## src/rtl/alu_mul_seq_pkg.sv

```systemverilog
// Shared constants and types for the shift-and-add multiplier sequencer.
// Holds the FSM state encoding, datapath widths and the fixed ALU control word.
package alu_mul_seq_pkg;

    localparam int unsigned DATA_W  = 16;
    localparam int unsigned CNT_W   = 4;
    localparam int unsigned ITER    = 16;
    localparam int unsigned STATE_W = 2;

    localparam logic [STATE_W-1:0] ST_IDLE = 2'd0;
    localparam logic [STATE_W-1:0] ST_ADD  = 2'd1;
    localparam logic [STATE_W-1:0] ST_DBL  = 2'd2;
    localparam logic [STATE_W-1:0] ST_DONE = 2'd3;

    // ALU control word, field order {zx,nx,zy,ny,f,no}
    typedef struct packed {
        logic zx;
        logic nx;
        logic zy;
        logic ny;
        logic f;
        logic no;
    } alu_ctrl_t;

    // x + y: no zeroing, no negation, adder selected, output not inverted
    localparam alu_ctrl_t ALU_CTRL_ADD = alu_ctrl_t'(6'b000010);

endpackage

```

## src/rtl/alu_mul_seq_if.sv

```systemverilog
// Request/result bundle between a requester and the multiplier sequencer.
//   start, a, b      : request and operands (requester -> sequencer)
//   busy, done, p    : status and registered product (sequencer -> requester)
//   zr, ng           : flags derived combinationally from p
interface alu_mul_seq_if;
    import alu_mul_seq_pkg::*;

    logic              start;
    logic [DATA_W-1:0] a;
    logic [DATA_W-1:0] b;
    logic              busy;
    logic              done;
    logic [DATA_W-1:0] p;
    logic              zr;
    logic              ng;

    modport master (output start, a, b, input busy, done, p, zr, ng);
    modport slave  (input start, a, b, output busy, done, p, zr, ng);
endinterface

```

## src/rtl/alu_mul_seq_alu.sv

```systemverilog
// The existing 16-bit zx/nx/zy/ny/f/no ALU (combinational).
//   ctrl  : control word
//   x, y  : operands
//   out_c : result
module alu_mul_seq_alu
    import alu_mul_seq_pkg::*;
(
    input  alu_ctrl_t         ctrl,
    input  logic [DATA_W-1:0] x,
    input  logic [DATA_W-1:0] y,
    output logic [DATA_W-1:0] out_c
);

    logic [DATA_W-1:0] x_z, x_n, y_z, y_n, f_out;

    // Operand preconditioning, function select, output inversion
    always_comb begin
        x_z   = ctrl.zx ? '0 : x;
        x_n   = ctrl.nx ? ~x_z : x_z;
        y_z   = ctrl.zy ? '0 : y;
        y_n   = ctrl.ny ? ~y_z : y_z;
        f_out = ctrl.f ? (x_n + y_n) : (x_n & y_n);
        out_c = ctrl.no ? ~f_out : f_out;
    end

endmodule

```

## src/rtl/alu_mul_seq.sv

```systemverilog
// Multi-cycle 16-bit shift-and-add multiplier that reuses the single ALU for
// both the accumulate (acc+mc) and the multiplicand doubling (mc+mc).
//   clk, rst_n : clock, synchronous active-low reset
//   bus        : slave side of alu_mul_seq_if (start/a/b in, busy/done/p/zr/ng out)
//   EARLY_EXIT : 1 = stop once the remaining multiplier bits are zero
module alu_mul_seq
    import alu_mul_seq_pkg::*;
#(
    parameter bit EARLY_EXIT = 1'b0
) (
    input  logic       clk,
    input  logic       rst_n,
    alu_mul_seq_if.slave bus
);

    logic [STATE_W-1:0] state_q, state_d;
    logic [DATA_W-1:0]  acc_q, acc_d;
    logic [DATA_W-1:0]  mc_q, mc_d;
    logic [DATA_W-1:0]  mp_q, mp_d;
    logic [CNT_W-1:0]   cnt_q, cnt_d;
    logic [DATA_W-1:0]  p_q, p_d;
    logic               busy_q, busy_d;
    logic               done_q, done_d;

    logic [DATA_W-1:0]  alu_x;
    logic [DATA_W-1:0]  alu_out_c;

    // ALU x operand: accumulator while adding, multiplicand while doubling
    always_comb begin
        alu_x = (state_q == ST_ADD) ? acc_q : mc_q;
    end

    alu_mul_seq_alu u_alu (
        .ctrl  (ALU_CTRL_ADD),
        .x     (alu_x),
        .y     (mc_q),
        .out_c (alu_out_c)
    );

    // Next-state and datapath updates
    always_comb begin
        state_d = state_q;
        acc_d   = acc_q;
        mc_d    = mc_q;
        mp_d    = mp_q;
        cnt_d   = cnt_q;
        p_d     = p_q;

        case (state_q)
            ST_IDLE: begin
                if (bus.start) begin
                    acc_d   = '0;
                    mc_d    = bus.a;
                    mp_d    = bus.b;
                    cnt_d   = '0;
                    state_d = ST_ADD;
                end
            end
            ST_ADD: begin
                if (mp_q[0]) begin
                    acc_d = alu_out_c;
                end
                state_d = ST_DBL;
            end
            ST_DBL: begin
                mc_d  = alu_out_c;
                mp_d  = mp_q >> 1;
                cnt_d = cnt_q + CNT_W'(1);
                // acc_q already holds this iteration's ADD result here
                if ((cnt_q == CNT_W'(ITER - 1)) ||
                    (EARLY_EXIT && (mp_q[DATA_W-1:1] == '0))) begin
                    p_d     = acc_q;
                    state_d = ST_DONE;
                end else begin
                    state_d = ST_ADD;
                end
            end
            ST_DONE: begin
                state_d = ST_IDLE;
            end
            default: begin
                state_d = ST_IDLE;
            end
        endcase

        // Status flags follow the state being entered so they are registered
        busy_d = (state_d == ST_ADD) || (state_d == ST_DBL);
        done_d = (state_d == ST_DONE);
    end

    // State and datapath registers
    always_ff @(posedge clk) begin
        if (!rst_n) begin
            state_q <= ST_IDLE;
            acc_q   <= '0;
            mc_q    <= '0;
            mp_q    <= '0;
            cnt_q   <= '0;
            p_q     <= '0;
            busy_q  <= 1'b0;
            done_q  <= 1'b0;
        end else begin
            state_q <= state_d;
            acc_q   <= acc_d;
            mc_q    <= mc_d;
            mp_q    <= mp_d;
            cnt_q   <= cnt_d;
            p_q     <= p_d;
            busy_q  <= busy_d;
            done_q  <= done_d;
        end
    end

    assign bus.busy = busy_q;
    assign bus.done = done_q;
    assign bus.p    = p_q;
    assign bus.zr   = (p_q == '0);
    assign bus.ng   = p_q[DATA_W-1];

endmodule

```

## src/flat_wrapper.sv

```systemverilog
// flat-port wrapper written by rule: the top's interface ports become plain ports
module alu_mul_seq_flat import alu_mul_seq_pkg::*;
#(
    parameter bit EARLY_EXIT = 1'b0
)
  (clk, rst_n, bus_start, bus_a, bus_b, bus_busy, bus_done, bus_p, bus_zr, bus_ng);
  alu_mul_seq_if bus_i ();
  input  logic clk;
  input  logic rst_n;
  input wire logic [$bits(bus_i.start)-1:0] bus_start;
  input wire logic [$bits(bus_i.a)-1:0] bus_a;
  input wire logic [$bits(bus_i.b)-1:0] bus_b;
  output wire logic [$bits(bus_i.busy)-1:0] bus_busy;
  output wire logic [$bits(bus_i.done)-1:0] bus_done;
  output wire logic [$bits(bus_i.p)-1:0] bus_p;
  output wire logic [$bits(bus_i.zr)-1:0] bus_zr;
  output wire logic [$bits(bus_i.ng)-1:0] bus_ng;
  assign bus_i.start = bus_start;
  assign bus_i.a = bus_a;
  assign bus_i.b = bus_b;
  assign bus_busy = bus_i.busy;
  assign bus_done = bus_i.done;
  assign bus_p = bus_i.p;
  assign bus_zr = bus_i.zr;
  assign bus_ng = bus_i.ng;
  alu_mul_seq #(.EARLY_EXIT(EARLY_EXIT)) u_core (.clk(clk), .rst_n(rst_n), .bus(bus_i));
endmodule
```

## config.mk

```make
export PLATFORM = ihp-sg13g2
export DESIGN_NAME = alu_mul_seq_flat
export DESIGN_NICKNAME = d
export VERILOG_FILES = /design/src/rtl/alu_mul_seq_pkg.sv /design/src/rtl/alu_mul_seq_if.sv /design/src/rtl/alu_mul_seq_alu.sv /design/src/rtl/alu_mul_seq.sv /design/src/flat_wrapper.sv
export SDC_FILE = /design/constraint.sdc
export NUM_CORES = 1
export LEC_CHECK = 0
export ABC_AREA = 1
export BUFFER_PORTS_ARGS = -buffer_cell sg13g2_buf_2
export CAP_MARGIN = 20
export CORE_ASPECT_RATIO = 1.75
export CORE_MARGIN = 20
export CORE_UTILIZATION = 60
export CTS_BUF_LIST = sg13g2_buf_2
export CTS_CLUSTER_DIAMETER = 200
export CTS_CLUSTER_SIZE = 4
export DETAILED_ROUTE_END_ITERATION = 8
export PLACE_DENSITY = 0.82
export SYNTH_ARGS = -nofsm -noshare
export SYNTH_HDL_FRONTEND = slang
export SYNTH_HIERARCHICAL = 1
export SYNTH_SLANG_ARGS = --single-unit
```

## constraint.sdc

```tcl
create_clock -name clk -period 3.15 [get_ports clk]
set_input_delay 0.1575 -clock clk [delete_from_list [all_inputs] [get_ports clk]]
set_output_delay 0.1575 -clock clk [all_outputs]
set_load 0.05 [all_outputs]
```

==> impl_results.md, run 1 <==
* Diode count at 0
* R2R depth at 29
* Ports at 55
* Syn avg cell area at 13.0 um^2
* Max-fanout violation count at 1
* Die area at 28800 um^2
* Register area share after synthesis at 35.7%
* Cts hold-fix bufs at 2
* Crit end category: register
* Final Hold Fails at 0
* Die width at 137 um
* Worst setup endpoint: u_core/mc_q[12]
* Design internal power at 0.00156 W
* Avg WL per Cell at 19.3 um
* Failing checks: fanout limit
* Largest net degree at the start of global routing at 20
* Comb power frac at 20.6%
* Final worst-path cycle share at 89.8%
* Layout cell share with drive strength beyond 1 at 12.2%
* TritonCTS clock tree: done
* Area of the multi-input gates at 5230 um^2
* Yosys reg bits at 72
* Unrepaired setup endpoints after global routing: no
* Slew margin rel. at 84.6%
* Cell area after synthesis at 9890 um^2
* CP max stage delay at 0.23 ns
* Netlist cell types at 31
* Post-route ant nets at 0
* Switching part of the total at 24.2%
* Initial antenna violation count at 0
* Actual slew at the worst max-slew pin at 0.386 ns
* Req. time, crit path at 3.38 ns
* Root Buffer: buf_2
* Start of the worst register-to-register path: u_core/state_q[0]
* Setup WS pre-CTS at 0.407 ns
* Status: complete, but fails checks
* Max H-tree Level at 4
* Resized cells post-CTS at 0
* Setup bufs post-CTS at 0
* Max frequency at 0.354 GHz
* Worst-path clk slew at 0.07 ns
* YS warnings at 5
* Tap cell count at 0
* Grt ovf at 0
* Detailed Routing Iterations Pass 1 at 4
* Crit-path max FO at 8
* Buffers added on ports at 54
* Initial Util at 61.6%
* P_leak at 370 nW
* CP max stage cell: dfrbpq_1
* DRC Markers at 0
* Number of global-route vias before repair at 4827
* Max-cap violations at 0
* Nets at 952
* Die height at 210 um
* First-pass GRT wire length at 29300 um
* Setup violators final at 0
* Via count at 5121
* VDD IR max at 0.0107 V
* Area growth syn-to-layout at 8.31%
* Buf+Inv Stages, Crit Path at 3
* Core area at 16000 um^2
* Clock Skews at 0.0113 ns
* Critical R2R Capture: u_core/mc_q[12]
* Skew-Pair Late Insertion Delay at 0.35 ns
* Hold Path Class: input port to register
* Sink Count at 72
* GRT Resource Usage Total at 8.77%
* Critical Path Start Type: register
* Pwr dens at 192 nW/um^2
* Synth Instances at 763
* Cell count along the critical path at 29
* Sequential share of power at 63.6%
* CTS max path bufs at 2
* Final worst slack at 0.322 ns
* Hold Crit Start: bus_a[2]
* FF+latch area at 3530 um^2
* Max Slew Vio Count at 0
* Filler cells at 870
* DR vias/cell at 5.55
* Row count at 44
* Worst Setup SP: u_core/state_q[0]
* Clock buffers created by TritonCTS at 17
* Power share of the clock group at 15.8%
* Iteration-0 DRC Markers at 297
* Crit path DAT at 3.05 ns
* Synth Flop Type: dfrbpq_1
* Final WL at 17900 um
* Switching power at 0.000496 W
* Dpl hpwl at 14600 um
* GP Congestion at 0.530
* WS Path Type: register to register
* TNS Setup at 0 ns
* Crit path max-delay family: simple AND/OR/NAND/NOR gates
* R2R setup slack at 0.32 ns
* Final Critical Period at 2.83 ns
-- cell type report --
class	instances	share of cell area, %
tie	79	5.35
multi-input combinational	596	48.8
inverter	42	2.61
clock inverter	8	0.406
timing repair buffer	109	8.47
clock buffer	17	1.44
sequential	72	32.9
-- synth_stat cells (4+ instances only) --
cell	count	share of area [%]
nand2_2	24	2.6
buf_2	9	0.83
nor4_1	4	0.44
buf_8	16	3.8
buf_4	11	1.6
nor3_1	4	0.37
nor2_1	72	5.3
inv_2	5	0.37
a21oi_1	87	8.0
xnor2_1	56	8.2
nand3_1	63	5.8
o21ai_1	14	1.3
nand2b_1	6	0.55
nand2_1	246	18
inv_1	32	1.8
nor2b_1	5	0.46
dfrbpq_1	72	36
buf_1	12	0.88
-- layer usage --
metal | routed length, um | track usage, % | vias up
Metal3 | 6780 | 11.4 | 212
Metal2 | 9960 | 25.1 | 2210
Metal1 | - | - | 2697
Metal4 | 1120 | 0.436 | 2
Metal5 | 4 | 0 | -
-- cell usage in the layout, fill, tap and decap left out, drive strengths merged, types with 4 or more instances in the layout --
| cell type | netlist | routed |
|---|---|---|
| inv | 42 | 50 |
| nor3 | 4 | 4 |
| nor4 | 4 | 4 |
| nand2 | 270 | 270 |
| nor2 | 74 | 74 |
| buf | 51 | 124 |
| dfrbpq | 72 | 72 |
| a21oi | 90 | 90 |
| xnor2 | 56 | 56 |
| tiehi | 1 | 74 |
| tielo | 1 | 5 |
| nor2b | 8 | 8 |
| o21ai | 14 | 14 |
| nand3 | 63 | 63 |
| nand2b | 6 | 6 |
-- flip-flops by register name (all words and copies together) (netlist names) --
| name | count |
|---|---|
| u_core/mp_q | 16 |
| u_core/bus.p | 16 |
| u_core/bus.done | 1 |
| u_core/state_q | 2 |
| u_core/acc_q | 16 |
| u_core/bus.busy | 1 |
| u_core/mc_q | 16 |
| u_core/cnt_q | 4 |
-- worst min-delay path by stage --
stage	to	slack, ns	cells past startpoint
finish	u_core/mc_q[2]	0.05	5
global route	u_core/mp_q[9]	0.009	5
CTS	u_core/mc_q[2]	0.03	5
detailed placement	u_core/bus.p[13]	0.29	2
global placement	u_core/bus.p[14]	0.29	2
floorplan	u_core/cnt_q[0]	0.28	1
-- worst register-to-register path: cells and delay by family, from the launching register on --
family	cells	stage delay, ns
AND/OR/NAND/NOR	20	1.56
buffers and inverters	3	0.35
AO/OA/AOI/OAI	5	0.44
XOR/XNOR	1	0.13
flip-flops	1	0.23
-- logic make-up (layout without fill, tap and decap cells) --
logic type	count (synthesis)	after routing	synth area share [%]
other	2	79	0.147
DFF	72	72	35.7
buffers and inverters	93	176	11.3
and+or+nand+nor	435	435	34.8
AOI/OAI and AO/OA	104	104	9.70
xor gates and xnor gates	57	57	8.36
-- power by group through the flow --
stage	clock network (W)	logic, W	registers [W]
after floorplan	0	0.000350	0.00132
after global placement	0	0.000392	0.00133
after detailed placement	0	0.000406	0.00133
after CTS	0.000334	0.000410	0.00131
after global routing	0.000373	0.000472	0.00131
final	0.000324	0.000423	0.00131
-- stage by stage --
stage               instances  hold slack, ns  total power [W]  instance area (um^2)  util [%]
floorplan                 840           0.277          0.00167                 10500         -
global placement          896           0.288          0.00172                 10500      65.3
detailed placement        896           0.292          0.00173                 10500      65.3
CTS                       923          0.0323          0.00205                 10700      66.8
global route              923         0.00936          0.00215                 10700      66.8
finish                    923          0.0491          0.00205                 10700      66.8
Power figures use the tool's default switching activity.
==> run 2: changes to the inputs <==
--- a/config.mk
+++ b/config.mk
@@ -5,7 +5,7 @@
 export SDC_FILE = /design/constraint.sdc
 export NUM_CORES = 1
 export LEC_CHECK = 0
-export ABC_AREA = 1
+export ABC_AREA = 0
 export BUFFER_PORTS_ARGS = -buffer_cell sg13g2_buf_2
 export CAP_MARGIN = 20
 export CORE_ASPECT_RATIO = 1.75
==> constraint.sdc (replaced) <==
create_clock -name clk -period 2.8 [get_ports clk]
set_input_delay 0.14 -clock clk [delete_from_list [all_inputs] [get_ports clk]]
set_output_delay 0.14 -clock clk [all_outputs]
set_load 0.05 [all_outputs]
==> impl_results.md, run 2 <==
* Slew margin rel. at 84.1% (was 84.6%)
* Largest net degree at the start of global routing at 20 (unchanged)
* Unrepaired setup endpoints after global routing: yes (was no)
* Crit-path max FO at 7 (was 8)
* YS warnings at 5 (unchanged)
* Initial Util at 62.2% (was 61.6%)
* Ports at 55 (unchanged)
* Sink Count at 72 (unchanged)
* Grt ovf at 0 (unchanged)
* Cell taking the most area after synthesis: dfrbpq_1 (unchanged)
* R2R setup slack at -0.06 ns (was 0.32 ns)
* Critical Path Start Type: register (unchanged)
* Hold Path Class: input port to register (unchanged)
* Non-filler cells, final at 864 (was 923)
* Final worst-path cycle share at 102% (was 89.8%)
* P_leak at 300 nW (was 370 nW)
* Buffers added on ports at 54 (unchanged)
* Iteration-0 DRC Markers at 432 (was 297)
* TritonCTS clock tree: done (unchanged)
* Yosys reg bits at 72 (unchanged)
* Layout cell share with drive strength beyond 1 at 9.84% (was 12.2%)
* Max-fanout violation count at 1 (unchanged)
* Die height at 204 um (was 210 um)
* Simple-Gate Fraction of Synth Area at 22.1% (was 34.8%)
* Max frequency at 0.350 GHz (was 0.354 GHz)
* Tap cell count at 0 (unchanged)
* Avg WL per Cell at 23.0 um (was 19.3 um)
* Number of global-route vias before repair at 4847 (was 4827)
* Req. time, crit path at 3.01 ns (was 3.38 ns)
* Start of the worst register-to-register path: u_core/state_q[0] (unchanged)
* Synth Flop Type: dfrbpq_1 (unchanged)
* Cell area after synthesis at 9250 um^2 (was 9890 um^2)
* Top post-synthesis cells by area: dfrbpq_1 38%, a21oi_1 8.9%, xnor2_1 8.6% (was dfrbpq_1 36%, nand2_1 18%, xnor2_1 8.2%)
* TNS Setup at -0.122 ns (was 0 ns)
* CTS max path bufs at 2 (unchanged)
* Hold Worst Slack at 0.0586 ns (was 0.0491 ns)
* Max H-tree Level at 4 (unchanged)
* Detailed Routing Iterations Pass 1 at 5 (was 4)
* First-pass GRT wire length at 30800 um (was 29300 um)
* Hold Crit Start: bus_b[15] (was bus_a[2])
* Hold Crit Depth at 4 (was 5)
* Synth cell count leaders: 91 x a21oi_1, 77 x o21ai_1, 74 x nand2_1 (was 246 x nand2_1, 87 x a21oi_1, 72 x dfrbpq_1, 72 x nor2_1, 63 x nand3_1)
* Nets at 893 (was 952)
* Status: complete, but fails checks (unchanged)
* VDD IR max at 0.00238 V (was 0.0107 V)
* Clock buffers created by TritonCTS at 17 (unchanged)
* Register area share after synthesis at 38.1% (was 35.7%)
* GRT Resource Usage Total at 9.97% (was 8.77%)
* Final Hold Fails at 0 (unchanged)
* Hold path endpoint: u_core/mp_q[15] (was u_core/mc_q[2])
* Setup violators final at 5 (was 0)
* Largest family of logic cells by synthesized area: simple AND/OR/NAND/NOR gates (unchanged)
* Post-route total power at 0.00240 W (was 0.00205 W)
* Synth top area share at 38.1% (was 35.7%)
* R2R depth at 20 (was 29)
* Die area at 27300 um^2 (was 28800 um^2)
* Diode count at 0 (unchanged)
* Xor/xnor cell area share of the yosys netlist at 9.89% (was 8.36%)
* Area growth syn-to-layout at 20.3% (was 8.31%)
* Final worst slack at -0.0568 ns (was 0.322 ns)
* Actual slew at the worst max-slew pin at 0.399 ns (was 0.386 ns)
* Most common cell after layout, fill and taps aside: a21oi_1 (was nand2_1)
* Multiplexer area fraction after synthesis at 4.51% (was 0%)
* WS Path Type: register to register (unchanged)
* Pwr dens at 215 nW/um^2 (was 192 nW/um^2)
* Worst-path clk slew at 0.06 ns (was 0.07 ns)
* Die width at 134 um (was 137 um)
* Row count at 42 (was 44)
* Netlist cell types at 36 (was 31)
* DR vias/cell at 6.10 (was 5.55)
* DRC Markers at 0 (unchanged)
* Most frequent cell after synthesis: a21oi_1 (was nand2_1)
* Max Slew Vio Count at 0 (unchanged)
* Dpl hpwl at 15200 um (was 14600 um)
* Final Critical Period at 2.86 ns (was 2.83 ns)
* Placed cells at 794 (was 896)
* Compound-Gate Fraction of Synth Area at 19.2% (was 9.70%)
* Crit end category: register (unchanged)
* Failing checks: fanout limit, setup timing (was fanout limit)
* Worst Setup SP: u_core/state_q[0] (unchanged)
* Initial antenna violation count at 0 (unchanged)
* Crit path DAT at 3.07 ns (was 3.05 ns)
* Most frequent cells in the layout: 91 x a21oi_1, 77 x o21ai_1, 76 x tiehi (was 246 x nand2_1, 87 x a21oi_1, 74 x tiehi)
* Core Util, Final at 74.8% (was 66.8%)
* Root Buffer: buf_2 (unchanged)
* Final WL at 19900 um (was 17900 um)
* Clock Skews at 0.00829 ns (was 0.0113 ns)
* Syn avg cell area at 14.2 um^2 (was 13.0 um^2)
* Max-cap violations at 0 (unchanged)
* Synth Instances at 650 (was 763)
* GP Congestion at 0.546 (was 0.530)
* Critical R2R Capture: u_core/acc_q[15] (was u_core/mc_q[12])
* Post-route ant nets at 0 (unchanged)
* Skew-Pair Late Insertion Delay at 0.34 ns (was 0.35 ns)
* Core area at 14900 um^2 (was 16000 um^2)
* Via count at 5267 (was 5121)
-- run 2: cell types whose count changed in the layout (fill, tap and decap cells not counted), moves of 23 or more --
| cell | previous run | this run |
|---|---|---|
| dlygate4sd3_1 | 2 | 29 |
| nor2_1 | 72 | 21 |
| nand2_2 | 24 | 0 |
| nor2b_1 | 5 | 30 |
| nand2_1 | 246 | 74 |
| o21ai_1 | 14 | 77 |
| mux2_1 | 0 | 23 |
-- run 2: cell families after synthesis --
| group | Yosys count |
|---|---|
| simple gates | 235 |
| mux | 23 |
| flops | 72 |
| compound gates | 187 |
| other cells | 2 |
| buf+inv | 68 |
| xor+xnor | 63 |
-- run 2: critical path, stage by stage, from the launching register on --
cell	delay [ns]
dfrbpq_2	0.23
inv_4	0.04
nor2_2	0.09
buf_2	0.15
mux2_1	0.12
nor2b_1	0.13
xnor2_1	0.15
buf_1	0.11
or2_1	0.13
nand2_1	0.06
o21ai_1	0.11
buf_1	0.10
a22oi_1	0.12
a21o_2	0.13
nand4_1	0.11
a221oi_1	0.26
nand2_1	0.10
a221oi_1	0.20
xor2_1	0.17
nand3_1	0.09
o21ai_1	0.10
-- run 2: stage by stage --
step / setup WS, ns / area, um^2
floorplan: 0.101 / 9860
global placement: 0.111 / 10300
detailed placement: -0.0117 / 10300
CTS: 0.0367 / 11000
global route: -0.230 / 11100
finish: -0.0568 / 11100
-- run 2: worst max-delay path by stage --
| stage | cells past startpoint | endpoint |
|---|---|---|
| final | 20 | u_core/acc_q[15] |
| after global routing | 20 | u_core/acc_q[15] |
| after CTS | 18 | u_core/acc_q[15] |
| after detailed placement | 18 | u_core/acc_q[15] |
| after global placement | 18 | u_core/acc_q[15] |
| after floorplan | 18 | u_core/acc_q[15] |
-- run 2: per-layer routing --
metal	track usage (%)	wire length [um]	vias to the layer above
Metal5	0	4	-
Metal4	1.06	1610	2
Metal1	-	-	2616
Metal3	12.1	6950	268
Metal2	28.9	11300	2381
-- run 2: timing repair --
action / 4_1_cts / 5_1_grt
gates resized for setup: 1 / 8
setup buffers: 2 / 15
pin swaps: 3 / 25
hold buffers: 28 / 1
hold endpoints to repair: 28 / 2
setup endpoints to repair: 2 / 9
cloned: 0 / 0
-- run 2: area by class of cell --
cell class | count | area (um^2)
Inverter | 21 | 120
Multi-Input combinational cell | 508 | 5160
Sequential cell | 72 | 3530
Clock buffer | 17 | 154
Timing Repair Buffer | 151 | 1480
Fill cell | 660 | 3740
Clock inverter | 8 | 43.5
Tie cell | 87 | 631
-- run 2: report_power, final --
group          switching (W)  internal (W)
Sequential         0.0000266       0.00145
Clock               0.000232      0.000127
Combinational       0.000314      0.000250
Total               0.000573       0.00182
==> run 3: changes to the inputs <==
--- a/config.mk
+++ b/config.mk
@@ -12,10 +12,10 @@
 export CORE_MARGIN = 20
 export CORE_UTILIZATION = 60
 export CTS_BUF_LIST = sg13g2_buf_2
-export CTS_CLUSTER_DIAMETER = 200
 export CTS_CLUSTER_SIZE = 4
 export DETAILED_ROUTE_END_ITERATION = 8
 export PLACE_DENSITY = 0.82
+export SETUP_SLACK_MARGIN = 0.02
 export SYNTH_ARGS = -nofsm -noshare
 export SYNTH_HDL_FRONTEND = slang
 export SYNTH_HIERARCHICAL = 1
==> constraint.sdc (replaced) <==
create_clock -name clk -period 3.1 [get_ports clk]
set_input_delay 0.155 -clock clk [delete_from_list [all_inputs] [get_ports clk]]
set_output_delay 0.155 -clock clk [all_outputs]
set_load 0.05 [all_outputs]
==> impl_results.md, run 3 (same netlist as run 2, synthesis figures left out) <==
* Status: complete, but fails checks (unchanged)
* Failing checks: fanout limit (was fanout limit, setup timing)
* Diode count at 0 (unchanged)
* Req. time, crit path at 3.31 ns (was 3.01 ns)
* CTS max path bufs at 2 (unchanged)
* Via count at 5234 (was 5267)
* GRT Resource Usage Total at 9.77% (was 9.97%)
* Clock buffers created by TritonCTS at 17 (unchanged)
* Core area at 14900 um^2 (unchanged)
* Critical Path Start Type: register (unchanged)
* Max-cap violations at 0 (unchanged)
* Non-filler cells, final at 854 (was 864)
* Slew margin rel. at 82.8% (was 84.1%)
* Crit end category: register (unchanged)
* WS Path Type: register to register (unchanged)
* Worst-path clk slew at 0.06 ns (about the same)
* Max-fanout violation count at 1 (unchanged)
* Ports at 55 (unchanged)
* DR vias/cell at 6.13 (was 6.10)
* Most common cell after layout, fill and taps aside: a21oi_1 (unchanged)
* Crit path DAT at 3.13 ns (was 3.07 ns)
* Initial antenna violation count at 0 (unchanged)
* TritonCTS clock tree: done (unchanged)
* Actual slew at the worst max-slew pin at 0.431 ns (was 0.399 ns)
* Area growth syn-to-layout at 19.4% (was 20.3%)
* Placed cells at 786 (was 794)
* Root Buffer: buf_2 (unchanged)
* Setup violators final at 0 (was 5)
* P_leak at 301 nW (was 300 nW)
* Hold Crit Start: bus_b[15] (unchanged)
* Dpl hpwl at 15100 um (was 15200 um)
* Row count at 42 (unchanged)
* Crit-path max FO at 8 (was 7)
* Tap cell count at 0 (unchanged)
* Nets at 883 (was 893)
* Max Slew Vio Count at 0 (unchanged)
* Iteration-0 DRC Markers at 430 (was 432)
* Skew-Pair Late Insertion Delay at 0.33 ns (was 0.34 ns)
* Final Hold Fails at 0 (unchanged)
* Max frequency at 0.343 GHz (was 0.350 GHz)
* Most frequent cells in the layout: 90 x a21oi_1, 77 x o21ai_1, 76 x tiehi (was 91 x a21oi_1, 77 x o21ai_1, 76 x tiehi)
* TNS Setup at 0 ns (was -0.122 ns)
* Initial Util at 62.2% (unchanged)
* Final WL at 19600 um (was 19900 um)
* DRC Markers at 0 (unchanged)
* Layout cell share with drive strength beyond 1 at 9.48% (was 9.84%)
* Die height at 204 um (unchanged)
* GP Congestion at 0.545 (was 0.546)
* First-pass GRT wire length at 30300 um (was 30800 um)
* Pwr dens at 195 nW/um^2 (was 215 nW/um^2)
* Worst Setup SP: u_core/state_q[0] (unchanged)
* Max H-tree Level at 4 (unchanged)
* Final worst-path cycle share at 94.1% (was 102%)
* Die width at 134 um (unchanged)
* Detailed Routing Iterations Pass 1 at 5 (unchanged)
* Number of global-route vias before repair at 4811 (was 4847)
* Hold Path Class: input port to register (unchanged)
* Buffers added on ports at 54 (unchanged)
* Start of the worst register-to-register path: u_core/state_q[0] (unchanged)
* Avg WL per Cell at 23.0 um (about the same)
* VDD IR max at 0.00267 V (was 0.00238 V)
* Post-route ant nets at 0 (unchanged)
* Final Critical Period at 2.92 ns (was 2.86 ns)
* Sink Count at 72 (unchanged)
* Grt ovf at 0 (unchanged)
* Die area at 27300 um^2 (unchanged)
* Clock Skews at 0.00937 ns (was 0.00829 ns)
* Largest net degree at the start of global routing at 20 (unchanged)
## run 3: worst paths after layout
path,to,slack (ns),cells after the start
worst min-delay path,u_core/mp_q[15],0.08,4
worst min register to register,u_core/acc_q[1],0.32,2
worst max-delay path,u_core/mc_q[15],0.18,19
worst max register to register,u_core/mc_q[15],0.18,19
## run 3: layout make-up
type / instances / area, um^2
Tie cell: 87 / 631
Sequential cell: 72 / 3530
Fill cell: 679 / 3820
Timing Repair Buffer: 141 / 1400
Clock inverter: 8 / 43.5
Inverter: 21 / 116
Clock buffer: 17 / 154
Multi-Input combinational cell: 508 / 5160
## run 3: worst max-delay path, stage by stage (launching register included)
cell and delay (ns):
dfrbpq_2 0.22, inv_2 0.06, nor2_2 0.13, buf_8 0.13, mux2_1 0.16, nor2b_1 0.08
xnor2_1 0.17, a221oi_1 0.16, or4_1 0.22, a21oi_2 0.13, a221oi_1 0.12, or4_1 0.25
nand4_1 0.06, a221oi_1 0.13, buf_1 0.11, a21o_1 0.12, a221oi_1 0.17, xor2_1 0.17
a21oi_1 0.10, a21oi_2 0.09
## run 3: power by group
group,switching (W),internal [W]
Clock,0.000205,0.000114
Combinational,0.000279,0.000219
Sequential,0.0000247,0.00131
## run 3: metrics by stage
stage	total power (W)	hold WS (ns)	utilization (%)	worst slack (ns)	cell area (um^2)
2_1_floorplan	0.00170	0.257	-	0.401	9860
3_5_place_dp	0.00179	0.304	69.0	0.116	10200
6_report	0.00215	0.0826	74.3	0.184	11000
4_1_cts	0.00211	0.000661	72.6	0.0776	10800
3_3_place_gp	0.00178	0.293	69.0	0.239	10200
5_1_grt	0.00224	0.0502	74.3	-0.0342	11000
## run 3: what timing repair did
action,4_1_cts,5_1_grt
setup buffers,0,14
setup endpoints to repair,0,8
hold buffers,21,8
gates resized for setup,0,5
hold endpoints to repair,21,8
## run 3: routing by layer
layer	part of all wire, %	routed length (um)	vias up	GRT usage [%]
Metal4	7.4	1460	8	0.239
Metal1	-	-	2593	-
Metal2	56	11000	2351	27.9
Metal5	0.12	23	-	0
Metal3	36	7130	282	12.7
